File: src/rtl/divider64_seq.sv
// Iterative radix-2 restoring divider for the BDPU arithmetic unit.
// One quotient bit is resolved per clock; results come back with a
// one-cycle done strobe and are held until the next accepted start.
// Optional build macro: DIV_SIGNED_EN adds a signed_op input that selects
// two's complement division (truncating toward zero).
module divider64_seq #(
    parameter int WIDTH = 64
) (
    input  logic             clk,
    input  logic             rst,
    input  logic             start,
`ifdef DIV_SIGNED_EN
    input  logic             signed_op,
`endif
    input  logic [WIDTH-1:0] dividend,
    input  logic [WIDTH-1:0] divisor,
    output logic             busy,
    output logic             done,
    output logic [WIDTH-1:0] quotient,
    output logic [WIDTH-1:0] remainder,
    output logic             div_by_zero
);

    localparam int CNT_W = $clog2(WIDTH);
    localparam logic [CNT_W-1:0] LAST_CNT = CNT_W'(WIDTH - 1);

    typedef enum logic [1:0] {
        IDLE,
        CALC,
        ZERO,
        DONE
    } state_t;

    state_t state;
    state_t next_state;

    logic [CNT_W-1:0] cnt;
    logic [WIDTH-1:0] r_reg;
    logic [WIDTH-1:0] q_reg;
    logic [WIDTH-1:0] dvs_reg;
    logic [WIDTH-1:0] dvd_reg;

    logic             accept;
    logic [WIDTH-1:0] dvd_mag;
    logic [WIDTH-1:0] dvs_mag;
    logic [WIDTH:0]   trial;
    logic [WIDTH-1:0] q_next;
    logic [WIDTH-1:0] r_next;
    logic [WIDTH-1:0] quot_final;
    logic [WIDTH-1:0] rem_final;

`ifdef DIV_SIGNED_EN
    logic neg_q_in;
    logic neg_r_in;
    logic neg_q;
    logic neg_r;
`endif

    assign accept = start && ((state == IDLE) || (state == DONE));

    // Operand magnitudes presented to the unsigned core at accept time
    always_comb begin
        dvd_mag = dividend;
        dvs_mag = divisor;
`ifdef DIV_SIGNED_EN
        neg_r_in = signed_op && dividend[WIDTH-1];
        neg_q_in = signed_op && (dividend[WIDTH-1] ^ divisor[WIDTH-1]);
        if (signed_op && dividend[WIDTH-1]) begin
            dvd_mag = -dividend;
        end
        if (signed_op && divisor[WIDTH-1]) begin
            dvs_mag = -divisor;
        end
`endif
    end

    // One restoring step: trial subtract, keep it if non-negative
    always_comb begin
        trial = {r_reg, q_reg[WIDTH-1]} - {1'b0, dvs_reg};
        q_next = {q_reg[WIDTH-2:0], ~trial[WIDTH]};
        if (trial[WIDTH]) begin
            r_next = {r_reg[WIDTH-2:0], q_reg[WIDTH-1]};
        end else begin
            r_next = trial[WIDTH-1:0];
        end
    end

    // Sign fix-up of the final step's results (identity for unsigned)
    always_comb begin
        quot_final = q_next;
        rem_final  = r_next;
`ifdef DIV_SIGNED_EN
        if (neg_q) begin
            quot_final = -q_next;
        end
        if (neg_r) begin
            rem_final = -r_next;
        end
`endif
    end

    // State register
    always_ff @(posedge clk) begin
        if (rst) begin
            state <= IDLE;
        end else begin
            state <= next_state;
        end
    end

    // Next-state logic and status outputs
    always_comb begin
        next_state = state;
        busy       = 1'b0;
        done       = 1'b0;
        case (state)
            IDLE: begin
                if (start) begin
                    next_state = (divisor == '0) ? ZERO : CALC;
                end
            end
            CALC: begin
                busy = 1'b1;
                if (cnt == LAST_CNT) begin
                    next_state = DONE;
                end
            end
            ZERO: begin
                next_state = DONE;
            end
            DONE: begin
                done = 1'b1;
                if (start) begin
                    next_state = (divisor == '0) ? ZERO : CALC;
                end else begin
                    next_state = IDLE;
                end
            end
            default: begin
                next_state = IDLE;
            end
        endcase
    end

    // Datapath: operand capture, iteration, and result registers
    always_ff @(posedge clk) begin
        if (rst) begin
            cnt         <= '0;
            r_reg       <= '0;
            q_reg       <= '0;
            dvs_reg     <= '0;
            dvd_reg     <= '0;
            quotient    <= '0;
            remainder   <= '0;
            div_by_zero <= 1'b0;
`ifdef DIV_SIGNED_EN
            neg_q       <= 1'b0;
            neg_r       <= 1'b0;
`endif
        end else if (accept) begin
            cnt         <= '0;
            r_reg       <= '0;
            q_reg       <= dvd_mag;
            dvs_reg     <= dvs_mag;
            dvd_reg     <= dividend;
            div_by_zero <= 1'b0;
`ifdef DIV_SIGNED_EN
            neg_q       <= neg_q_in;
            neg_r       <= neg_r_in;
`endif
        end else if (state == CALC) begin
            r_reg <= r_next;
            q_reg <= q_next;
            cnt   <= cnt + 1'b1;
            if (cnt == LAST_CNT) begin
                quotient  <= quot_final;
                remainder <= rem_final;
            end
        end else if (state == ZERO) begin
            quotient    <= '1;
            remainder   <= dvd_reg;
            div_by_zero <= 1'b1;
        end
    end

endmodule

File: config.mk
export PLATFORM = ihp-sg13g2
export DESIGN_NAME = divider64_seq
export DESIGN_NICKNAME = d
export VERILOG_FILES = /design/src/rtl/divider64_seq.sv
export SDC_FILE = /design/constraint.sdc
export NUM_CORES = 1
export LEC_CHECK = 0
export ABC_AREA = 1
export BUFFER_PORTS_ARGS = -buffer_cell sg13g2_buf_4
export CAP_MARGIN = 20
export CORE_MARGIN = 24
export CORE_UTILIZATION = 59
export DETAILED_ROUTE_END_ITERATION = 10
export PLACE_DENSITY_LB_ADDON = 0.25
export SETUP_SLACK_MARGIN = 0.3
export SYNTH_ARGS = -nofsm -noshare
export SYNTH_HDL_FRONTEND = slang
export SYNTH_SLANG_ARGS = --single-unit
File: constraint.sdc
create_clock -name clk -period 4.1 [get_ports clk]
set_clock_uncertainty 0.15 [all_clocks]
set_input_delay 0.82 -clock clk [delete_from_list [all_inputs] [get_ports clk]]
set_output_delay 0.82 -clock clk [all_outputs]
set_load 0.03 [all_outputs]
* Word-level counts from Yosys, hierarchy flattened *
Index checks and enable logic that the tools add are counted.

storage, ports and cells
  output and inout bits = 131
  register bits after elaboration = 393

operators by class
  bitwise logic cells = 3
  add/subtract/negate cells = 2
  reduce and logical (&&, ||, !) cells = 10
  equal/unequal tests = 6
  multiplexer cells = 16

operators by type and width
  operator                                       count
  2-to-1 mux 64 bit                              9
  subtractor 65 x 64 -> 65 bit                   1
  zero test 64 bit                               1
  2-to-1 mux 2 bit                               4
  case mux 2 bit (4 select lines)                1
  adder 6 x 1 -> 6 bit, second input constant    1
  == test 6 bit, second input constant           1
  == test 2 bit, second input constant           2
  != test 2 bit, second input constant           2
  AND reduction 2 bit                            2
  nonzero test 2 bit                             2
  NOT 1 bit                                      3
  AND reduction 3 bit                            1
  == test 2 x 1 -> 1 bit, second input constant  1
  zero test 2 bit                                1
  2-to-1 mux 1 bit                               2
  OR reduction 2 bit                             1
  logical AND 1 bit                              1
  logical OR 1 bit                               1

* Depth between registers and ports, before layout *
Gate-level depths: netlist (run 1).

  depth after elaboration = 5
  depth in mapped cells = 45
  gate-level depth less buffers = 45

* Worst setup path after synthesis (run 1) *
OpenSTA, ideal clock, no wires.

  kind = flip-flop to flip-flop
  start = register q_reg[63]
  end = register r_reg[12]
  buffers on the path = 3
  arrival = 2.766 ns
  data required time = 3.824 ns
  setup time = 0.126 ns
  clock period less this slack = 3.042 ns
  cell stages (with the launch flop) = 42
  path slack = 1.058 ns
  path through = dfrbpq_1 nor2_2 o21ai_1 nand2_2 nand2_2 nand3_1 nand2_2 nand3_1 nand2_2 nand3_1 nand2_2 nand3_1 nand2_2 nand2_2 nand2_2 nand2_2 nand2_2 nand3_1 [6 not listed] nand2_2 nand3_1 nand2_2 nand2_2 nand2_2 nand2_2 nand2_2 nand2_2 nand2_2 nand3_1 nand2_2 xnor2_1 buf_8 buf_16 buf_16 nand2_2 nand3_1 a21oi_1

between the ends
  longest elaborated chain between the ends = 2

RTL lines
  what                          line  RTL
  start, declared               39    logic [WIDTH-1:0] q_reg;
  start signal, assigned        163   q_reg <= dvd_mag;
  start signal, assigned        173   q_reg <= q_next;
  subtractor 65 x 64 -> 65 bit  79    trial = {r_reg, q_reg[WIDTH-1]} - {1'b0, dvs_reg};
  2-to-1 mux 64 bit             81    if (trial[WIDTH]) begin
  end signal, assigned          172   r_reg <= r_next;
  end, declared                 38    logic [WIDTH-1:0] r_reg;

No other way between the ends.
A chain may end at the register's enable or synchronous reset.

* Worst setup path after layout (run 1) *
  start = register dvs_reg[0]
  end = register r_reg[35]

between the ends
  longest elaborated chain between the ends = 2

RTL lines
  what                          line  RTL
  start, declared               40    logic [WIDTH-1:0] dvs_reg;
  start signal, assigned        164   dvs_reg <= dvs_mag;
  subtractor 65 x 64 -> 65 bit  79
  2-to-1 mux 64 bit             81

No other way between the ends.

==> reports/results.ini, run 1 <==
[sta]
slew_headroom_pct = 81.5
hold_violations = 0
drv_fanout = 0
setup_tns_ns = 0
setup_viol_count_final = 0
max_freq_mhz = 277
fin_crit_ns = 3.61
tightestPinTransition_ns = 0.464
rsz0062_at_grt = yes
slew_violations = 0
finalCritPeriodShare_pct = 88.1

[global_route]
grt_pass1_vias = 20300
antenna_found_initial = 0
track_usage_pct = 12.7
grt_max_degree = 9
grt_pass1_wl_um = 140000
grt_overflow = 0

[floorplan]
start_util_pct = 59.8
die-height_um = 305
die_x_um = 305
num_rows = 67
io_pins = 262
tap-cell-count = 0
core_mm2 = 0.0649
die_area_mm2 = 0.0928

[setup_path]
path_max_fanout = 8
critPathLaunchType = flip-flop
worstSetupPathType = flip-flop to flip-flop
crit_path_frequent_cell = nand2_2
rrSetupSlack_ns = 0.49
worstSetupEndpointType = flip-flop
r2r_cells = 41
crit_slowest_cell = dfrbpq_2
r2r-start = dvs_reg[0]$_SDFFE_PP0P_
timing.rr.end = r_reg[35]$_SDFFE_PP0P_
critPathArrivalTime_ns = 3.67
critPathMaxStageDelay_ns = 0.20
critPathRequiredTime_ns = 4.16

[clock_network]
insertion_delay_ns = 0.34
cts_tree = done
root_buffer = buf_8
htreeDepth = 3
cts.sinks = 393
cts_max_path_buffers = 3
cts_buffers = 59
clk_pin_slew_ns = 0.03

[pwr]
cellPowerDensity_mw_per_mm2 = 205
pwr-share-seq_pct = 56.6
ir_drop_uv = 5900
pwr-share-comb_pct = 9.7
internal_power_uw = 7960
switching_share_pct = 19.0
clkPwrFrac_pct = 33.7
p_sw_uw = 1860
static-leakage-power_uw = 1.39

[yosys]
yosysTopAreaCellShare_pct = 49.6
yosysSeqAreaShare_pct = 49.6
synth_top_cell_by_area = dfrbpq_1
ys_ff_latch = 393
syn_inst = 2623
netlist_area_mm2 = 0.0388
yosys.cell_types.count = 32
synth_area_per_cell_um2 = 14.8
synth_area_leaders = dfrbpq_1 (50%), a21oi_1 (7.9%), o21ai_1 (7.0%)
ys_warn_count = 1

[min_path]
hp-class = flip-flop to flip-flop
hold_end = quotient[9]$_SDFFE_PP0P_
hp-start = quotient[9]$_SDFFE_PP0P_
holdPathStages = 2

[run_status]
status = finished clean

[routing]
routed_wl_um = 91700
avgRoutedWirePerCell_um = 26.9
drc_errors = 0
drtAntennaViolNets = 0
num_vias = 20000
first_pass_iters = 5
drtIter0Drc = 1380
vias_per_cell = 5.87

[cells_and_area]
postLayoutCoreUtil_pct = 73.8
design_area_mm2 = 0.0479
nets = 3530
syn2layout_area_growth_pct = 23.4
drive_gt1_share_pct = 13.7
num_antenna_cells = 0
nFillCells = 2949

[job]
maxCapViolCount = 0

[placement]
portBuffers = 261
place.gp.congestion = 0.557
dpl_cell_area_mm2 = 0.0449
place_hpwl_um = 75200

[worst max path at each step]
stage	startpoint	end	slack, ns	depth (start not counted)
floorplan	q_reg[63]$_SDFFE_PP0P_	r_reg[12]$_SDFFE_PP0P_	1.06	41
global placement	q_reg[63]$_SDFFE_PP0P_	r_reg[0]$_SDFFE_PP0P_	0.44	41
detailed placement	q_reg[63]$_SDFFE_PP0P_	remainder[0]$_SDFFE_PP0P_	0.33	41
CTS	q_reg[63]$_SDFFE_PP0P_	remainder[0]$_SDFFE_PP0P_	0.34	41
global route	dvs_reg[1]$_SDFFE_PP0P_	r_reg[41]$_SDFFE_PP0P_	0.21	41
finish	dvs_reg[0]$_SDFFE_PP0P_	r_reg[35]$_SDFFE_PP0P_	0.49	41
[power groups by stage]
stage	clock network (µW)	logic [µW]	registers (µW)
final	3310	955	5560
after global routing	3460	1060	5570
after CTS	3320	936	5560
after detailed placement	0	925	5600
after global placement	0	903	5600
after floorplan	0	547	5620
[kinds of logic after synthesis]
group                  count (synthesis)  synth area share [%]
AND/OR/NAND/NOR                      873                  18.6
buffers and inverters                555                  11.0
XOR/XNOR                              63                  2.35
AO/OA/AOI/OAI                        738                  18.4
other                                  1                0.0187
flip-flops                           393                  49.6
[per-stage QoR]
step / total power, µW / cells / hold WS (ns) / setup slack, ns
floorplan: 6170 / 3015 / 0.119 / 1.06
global placement: 6500 / 3332 / 0.132 / 0.443
detailed placement: 6530 / 3332 / 0.131 / 0.326
CTS: 9820 / 3399 / 0.145 / 0.336
global route: 10100 / 3405 / 0.156 / 0.213
finish: 9830 / 3405 / 0.139 / 0.490
[Yosys cell counts]
library cell and count:
nor2_2 5, a22oi_1 21, nand2b_1 24, buf_16 18, inv_4 2, inv_2 2, a21oi_1 338, buf_4 3
nand2_2 105, nand2b_2 2, xnor2_1 54, nand4_1 5, nand2_1 238, dfrbpq_1 393, a221oi_1 76, buf_2 1
and3_1 2, nor2_1 296, nor4_1 19, dlygate4sd2_1 1, and2_1 7, nor2b_1 25, xor2_1 9, a21oi_2 3
nand3_1 130, inv_1 390, nor3_1 15, tiehi 1, buf_8 15, a21o_1 1, o21ai_1 299, buf_1 123
[routing by layer]
metal | vias to the layer above | track usage, % | wire length [µm]
Metal5 | - | 0.0331 | 111
Metal4 | 11 | 0.256 | 4760
Metal2 | 9121 | 30.5 | 44700
Metal3 | 775 | 21.0 | 42000
Metal1 | 10100 | - | -
[layout by cell type (no fill, tap or decap)]
cell type and instances:
a21o_1 1, a21oi_1 338, a21oi_2 3, a221oi_1 76, a22oi_1 21, and2_1 7, and3_1 2, buf_1 204
buf_16 57, buf_2 9, buf_4 265, buf_8 15, dfrbpq_1 390, dfrbpq_2 3, inv_1 391, inv_2 2
inv_4 2, nand2_1 238, nand2_2 105, nand2b_1 24, nand2b_2 2, nand3_1 130, nand4_1 5, nor2_1 296
nor2_2 5, nor2b_1 25, nor3_1 15, nor4_1 19, o21ai_1 299, tiehi 393, xnor2_1 54, xor2_1 9
[critical path: cells and delay by family (launching register included)]
kind / cells / cell delay (ns)
buffers and inverters: 3 / 0.35
AOI/OAI and AO/OA: 2 / 0.24
and+or+nand+nor: 35 / 2.38
xor gates and xnor gates: 1 / 0.17
DFF: 1 / 0.20
[area by class of cell]
| class | count | area (µm²) | share of cell area, % |
|---|---|---|---|
| timing repair buffer | 484 | 5550 | 11.6 |
| tie | 393 | 2850 | 5.95 |
| clock buffer | 66 | 2800 | 5.84 |
| inverter | 394 | 2160 | 4.51 |
| sequential | 393 | 19300 | 40.2 |
| multi-input combinational | 1674 | 15300 | 31.9 |
| clock inverter | 1 | 5.44 | 0.0114 |
[timing repair]
| item | in CTS | in global routing |
|---|---|---|
| setup buffers | 0 | 6 |
| endpoints found under the setup margin | 0 | 126 |
| hold buffers | 0 | 0 |
| resized for setup | 0 | 29 |
(Power assumes the default switching activity.)
==> inputs of run 2 (changes only) <==
--- a/config.mk
+++ b/config.mk
@@ -5,11 +5,12 @@
 export SDC_FILE = /design/constraint.sdc
 export NUM_CORES = 1
 export LEC_CHECK = 0
-export ABC_AREA = 1
+export ABC_AREA = 0
 export BUFFER_PORTS_ARGS = -buffer_cell sg13g2_buf_4
 export CAP_MARGIN = 20
 export CORE_MARGIN = 24
-export CORE_UTILIZATION = 59
+export CORE_UTILIZATION = 61
+export CTS_BUF_LIST = sg13g2_buf_4
 export DETAILED_ROUTE_END_ITERATION = 10
 export PLACE_DENSITY_LB_ADDON = 0.25
 export SETUP_SLACK_MARGIN = 0.3
==> reports/results.ini, run 2 <==
[setup_path]
worstSetupPathType = flip-flop to flip-flop
path_max_fanout = 8
critPathRequiredTime_ns = 4.29
worstSetupEndpointType = flip-flop
critPathArrivalTime_ns = 3.56
crit_start = dvs_reg[6]$_SDFFE_PP0P_
critPathLaunchType = flip-flop
rrSetupSlack_ns = 0.73
r2r-start = dvs_reg[6]$_SDFFE_PP0P_
r2r_cells = 16
timing.rr.end = r_reg[50]$_SDFFE_PP0P_

[routing]
drtIter0Drc = 1486
avgRoutedWirePerCell_um = 27.8
routed_wl_um = 98000
drc_errors = 0
drtAntennaViolNets = 0
vias_per_cell = 6.08
num_vias = 21500
first_pass_iters = 5

[sta]
setup_viol_count_final = 0
slew_headroom_pct = 65.6
drv_fanout = 1
slew_violations = 0
rsz0062_at_grt = no
setup_slack_ns = 0.726
setup_tns_ns = 0
hold_violations = 0
fin_crit_ns = 3.37
tightestPinTransition_ns = 0.863
finalCritPeriodShare_pct = 82.3
max_freq_mhz = 296

[placement]
place_hpwl_um = 80600
place.gp.congestion = 0.555
dp_slack_ns = 0.847
portBuffers = 261

[yosys]
synth_area_per_cell_um2 = 14.8
syn_inst = 2817
synth_ff_type = dfrbpq_1
synth_top_cell_by_area = dfrbpq_1
yosysSeqAreaShare_pct = 46.2
yosysTopAreaCellShare_pct = 46.2
synth_most_common_cell = nand2_1
ys_top_cells_by_count = nand2_1 (488), dfrbpq_1 (393), a21oi_1 (315)
ys_warn_count = 1
ys_ff_latch = 393
yosys.cell_types.count = 40
netlist_area_mm2 = 0.0417
synth_area_leaders = dfrbpq_1 (46%), nand2_1 (8.5%), a21oi_1 (6.9%)

[min_path]
holdPathStages = 2
hold_end = dvd_reg[49]$_SDFFE_PP0P_
hp-class = flip-flop to flip-flop
hp-start = dvd_reg[49]$_SDFFE_PP0P_

[floorplan]
die_x_um = 309
io_pins = 262
tap-cell-count = 0
die_area_mm2 = 0.0957
core_mm2 = 0.0671
start_util_pct = 62.1
die-height_um = 309
num_rows = 68

[pwr]
cellPowerDensity_mw_per_mm2 = 231
clkPwrFrac_pct = 16.9
pwr-share-seq_pct = 50.7
internal_power_uw = 7770
ir_drop_uv = 7980
p_sw_uw = 3490
static-leakage-power_uw = 1.40
pwr-share-comb_pct = 32.4
switching_share_pct = 31.0

[clock_network]
cts_tree = done
cts.sinks = 393
post-cts-setup-buffer-count = 0
cts_buffers = 84
insertion_delay_ns = 0.47
root_buffer = buf_4
holdBufCountCts = 0
postCtsResizedCells = 0
cts_max_path_buffers = 3
htreeDepth = 4
clk_pin_slew_ns = 0.05

[cells_and_area]
postLayoutCoreUtil_pct = 72.8
num_antenna_cells = 0
nFillCells = 3093
drive_gt1_share_pct = 11.3
final_common_cell = nand2_1
nets = 3607
syn2layout_area_growth_pct = 17.3
final_cell_mix = nand2_1 (488), dfrbpq_1 (393), tiehi (393)

[global_route]
track_usage_pct = 13.1
grt_max_degree = 17
grt_pass1_wl_um = 147000
grt_overflow = 0
antenna_found_initial = 0
grt_pass1_vias = 21100

[run_status]
violations = max-fanout violations
status = finished with violations

[job]
maxCapViolCount = 0

## run 2: changes by cell type after synthesis, moves of 53 or more
cell / change
nor3_1: +138
nand2_2: -103
inv_1: -330
buf_1: +101
o21ai_1: -74
nand3_1: -104
nor2_1: -53
nand2_1: +250
nand2b_1: +60
mux2_1: +55
## run 2: per-layer routing
metal,global-route usage (%),routed length [µm]
Metal5,0,150
Metal4,0.269,4990
Metal3,22.2,46200
Metal2,30.9,46700
## run 2: power by group through the flow
stage	registers, µW	logic [µW]	clock network (µW)
after floorplan	5600	3000	0
after global placement	5760	3410	0
after detailed placement	5780	3520	0
after CTS	5700	3560	1890
after global routing	5730	3960	2050
final	5710	3650	1900
## run 2: area by class of cell
type / instances / area [µm²] / share of cell area (%)
Tie cell: 393 / 2850 / 5.84
Clock inverter: 40 / 249 / 0.509
Sequential cell: 393 / 19300 / 39.4
Multi-Input combinational cell: 2050 / 19300 / 39.5
Inverter: 63 / 352 / 0.720
Clock buffer: 97 / 1410 / 2.88
Timing Repair Buffer: 491 / 5460 / 11.2
## run 2: cells by family after synthesis
group	after synthesis	share of synthesized area [%]
and+or+nand+nor	1183	23.4
AOI/OAI and AO/OA	664	15.4
DFF	393	46.2
buffers and inverters	373	7.49
xor gates and xnor gates	148	5.16
muxes	55	2.39
other	1	0.0174
## run 2: critical path: stages (launching register included)
cell and delay, ns:
dfrbpq_1 0.26, nand2b_2 0.13, nand4_1 0.19, nor4_2 0.19, a221oi_1 0.20, a221oi_1 0.41, a21o_2 0.25, a21oi_2 0.11
mux2_1 0.16, nor4_2 0.28, buf_1 0.20, buf_1 0.17, buf_1 0.18, a21oi_1 0.07, xnor2_1 0.12, o21ai_1 0.10
and2_1 0.10
## run 2: worst max-delay path by stage
stage	to	depth (start not counted)
floorplan	r_reg[57]$_SDFFE_PP0P_	19
global placement	r_reg[50]$_SDFFE_PP0P_	16
detailed placement	r_reg[10]$_SDFFE_PP0P_	16
CTS	r_reg[10]$_SDFFE_PP0P_	16
global route	r_reg[50]$_SDFFE_PP0P_	16
finish	r_reg[50]$_SDFFE_PP0P_	16
## run 2: per-stage QoR
stage | std cells | hold slack [ns] | total power, µW | cell area, µm²
2_1_floorplan | 3209 | 0.127 | 8600 | 44500
3_3_place_gp | 3390 | 0.138 | 9170 | 47200
3_5_place_dp | 3390 | 0.143 | 9290 | 47200
4_1_cts | 3527 | 0.155 | 11200 | 48900
5_1_grt | 3527 | 0.168 | 11700 | 48900
6_report | 3527 | 0.154 | 11300 | 48900
==> inputs of run 3 (changes only) <==
==> constraint.sdc (replaced) <==
create_clock -name clk -period 3.45 [get_ports clk]
set_clock_uncertainty 0.15 [all_clocks]
set_input_delay 0.69 -clock clk [delete_from_list [all_inputs] [get_ports clk]]
set_output_delay 0.69 -clock clk [all_outputs]
set_load 0.03 [all_outputs]
==> reports/results.ini, run 3 (synthesis results as in run 2) <==
[floorplan]
die_area_mm2 = 0.0957
num_rows = 68
die_x_um = 309
tap-cell-count = 0
io_pins = 262
core_mm2 = 0.0671
start_util_pct = 62.1
die-height_um = 309

[placement]
place_hpwl_um = 79700
dpl_cell_area_mm2 = 0.0473
place.gp.congestion = 0.554
dp_slack_ns = 0.304
portBuffers = 261

[routing]
first_pass_iters = 5
num_vias = 21300
drtAntennaViolNets = 0
drc_errors = 0
routed_wl_um = 97000
drtIter0Drc = 1539
vias_per_cell = 6.01
avgRoutedWirePerCell_um = 27.4

[global_route]
grt_pass1_vias = 21300
antenna_found_initial = 0
grt_max_degree = 17
track_usage_pct = 13.1
grt_overflow = 0
grt_pass1_wl_um = 147000

[setup_path]
critPathArrivalTime_ns = 3.18
critical_path_buf_inv_count = 3
crit_slowest_cell = dfrbpq_1
r2r_cells = 17
worstSetupPathType = flip-flop to flip-flop
worstSetupEndpointType = flip-flop
critPathRequiredTime_ns = 3.63
critPathTopFamily = simple AND/OR/NAND/NOR gates
crit_chain = xnor2_1 > nand4_1 > nor3_2 > nand3_1 > nor4_2 > nor4_2 > a21oi_2 > mux2_1 > nor4_2 > buf_4 > buf_8 > buf_1 > nor2_1 > xnor2_1 > nor2_1 > a21oi_1 > nor2_1
path_max_fanout = 8
critPathMaxStageDelay_ns = 0.28
critPathLaunchType = flip-flop
rrSetupSlack_ns = 0.45
cp.depth = 17

[sta]
tightestPinTransition_ns = 0.634
setup_viol_count_final = 0
setup_tns_ns = 0
slew_violations = 0
drv_fanout = 1
hold_ws_ns = 0.153
setup_slack_ns = 0.445
hold_violations = 0
fin_crit_ns = 3.00
rsz0062_at_grt = no
slew_headroom_pct = 74.7
finalCritPeriodShare_pct = 87.1
max_freq_mhz = 333

[cells_and_area]
final_common_cell = nand2_1
syn2layout_area_growth_pct = 17.6
design_area_mm2 = 0.0490
nFillCells = 3093
drive_gt1_share_pct = 11.6
nets = 3624
final_cell_mix = nand2_1 (488), dfrbpq_1 (393), tiehi (393)
num_antenna_cells = 0

[job]
maxCapViolCount = 0

[run_status]
violations = max-fanout violations
status = finished with violations

[clock_network]
insertion_delay_ns = 0.47
htreeDepth = 4
cts.sinks = 393
cts_max_path_buffers = 3
cts_buffers = 88
clk_pin_slew_ns = 0.04
root_buffer = buf_4
cts_tree = done
holdBufCountCts = 0

[min_path]
hp-class = flip-flop to flip-flop
holdPathStages = 2

[pwr]
ir_drop_uv = 5950
static-leakage-power_uw = 1.40
cellPowerDensity_mw_per_mm2 = 276

==> run 3: cell type report <==
type	count	area (µm²)	area share, %
Inverter	63	352	0.718
Tie cell	393	2850	5.82
Clock buffer	97	1410	2.87
Timing Repair Buffer	504	5590	11.4
Sequential cell	393	19300	39.3
Clock inverter	43	267	0.544
Multi-Input combinational cell	2050	19300	39.4
==> run 3: timing repair <==
action | in CTS | in global routing
setup endpoints to repair | 12 | 49
resized for setup | 0 | 2
setup buffers | 2 | 5
pin swaps | 1 | 4
==> run 3: path summary, 6_finish.rpt <==
check / start / endpoint
setup / recovery: r_reg[37]$_SDFFE_PP0P_ / r_reg[53]$_SDFFE_PP0P_
hold / removal: dvd_reg[36]$_SDFFE_PP0P_ / dvd_reg[36]$_SDFFE_PP0P_
setup reg to reg: r_reg[37]$_SDFFE_PP0P_ / r_reg[53]$_SDFFE_PP0P_
hold reg to reg: dvd_reg[36]$_SDFFE_PP0P_ / dvd_reg[36]$_SDFFE_PP0P_
==> run 3: worst register-to-register path, stage delays in order, from the launching register on <==
cell and delay [ns]:
dfrbpq_1 0.28, xnor2_1 0.17, nand4_1 0.21, nor3_2 0.23
nand3_1 0.15, nor4_2 0.20, nor4_2 0.10, a21oi_2 0.13
mux2_1 0.19, nor4_2 0.19, buf_4 0.20, buf_8 0.10
buf_1 0.17, nor2_1 0.10, xnor2_1 0.13, nor2_1 0.09
a21oi_1 0.05, nor2_1 0.05
==> run 3: per-stage QoR <==
step	utilization, %	power [µW]	cells
final	73.0	13500	3543
after global routing	73.0	14200	3543
after CTS	73.0	13400	3538
after detailed placement	70.4	11100	3396
after global placement	70.4	11000	3396
after floorplan	-	10200	3209
==> run 3: routing by layer <==
layer   global-route usage (%)  routed length, µm
Metal5                  0.0505                198
Metal4                   0.377               4990
Metal3                    21.8              44900
Metal2                    30.9              46900
==> run 3: report_power, final <==
group	total, µW	internal, µW	switching [µW]
combinational	4460	1720	2740
sequential	6780	6520	259
clock	2280	1080	1200
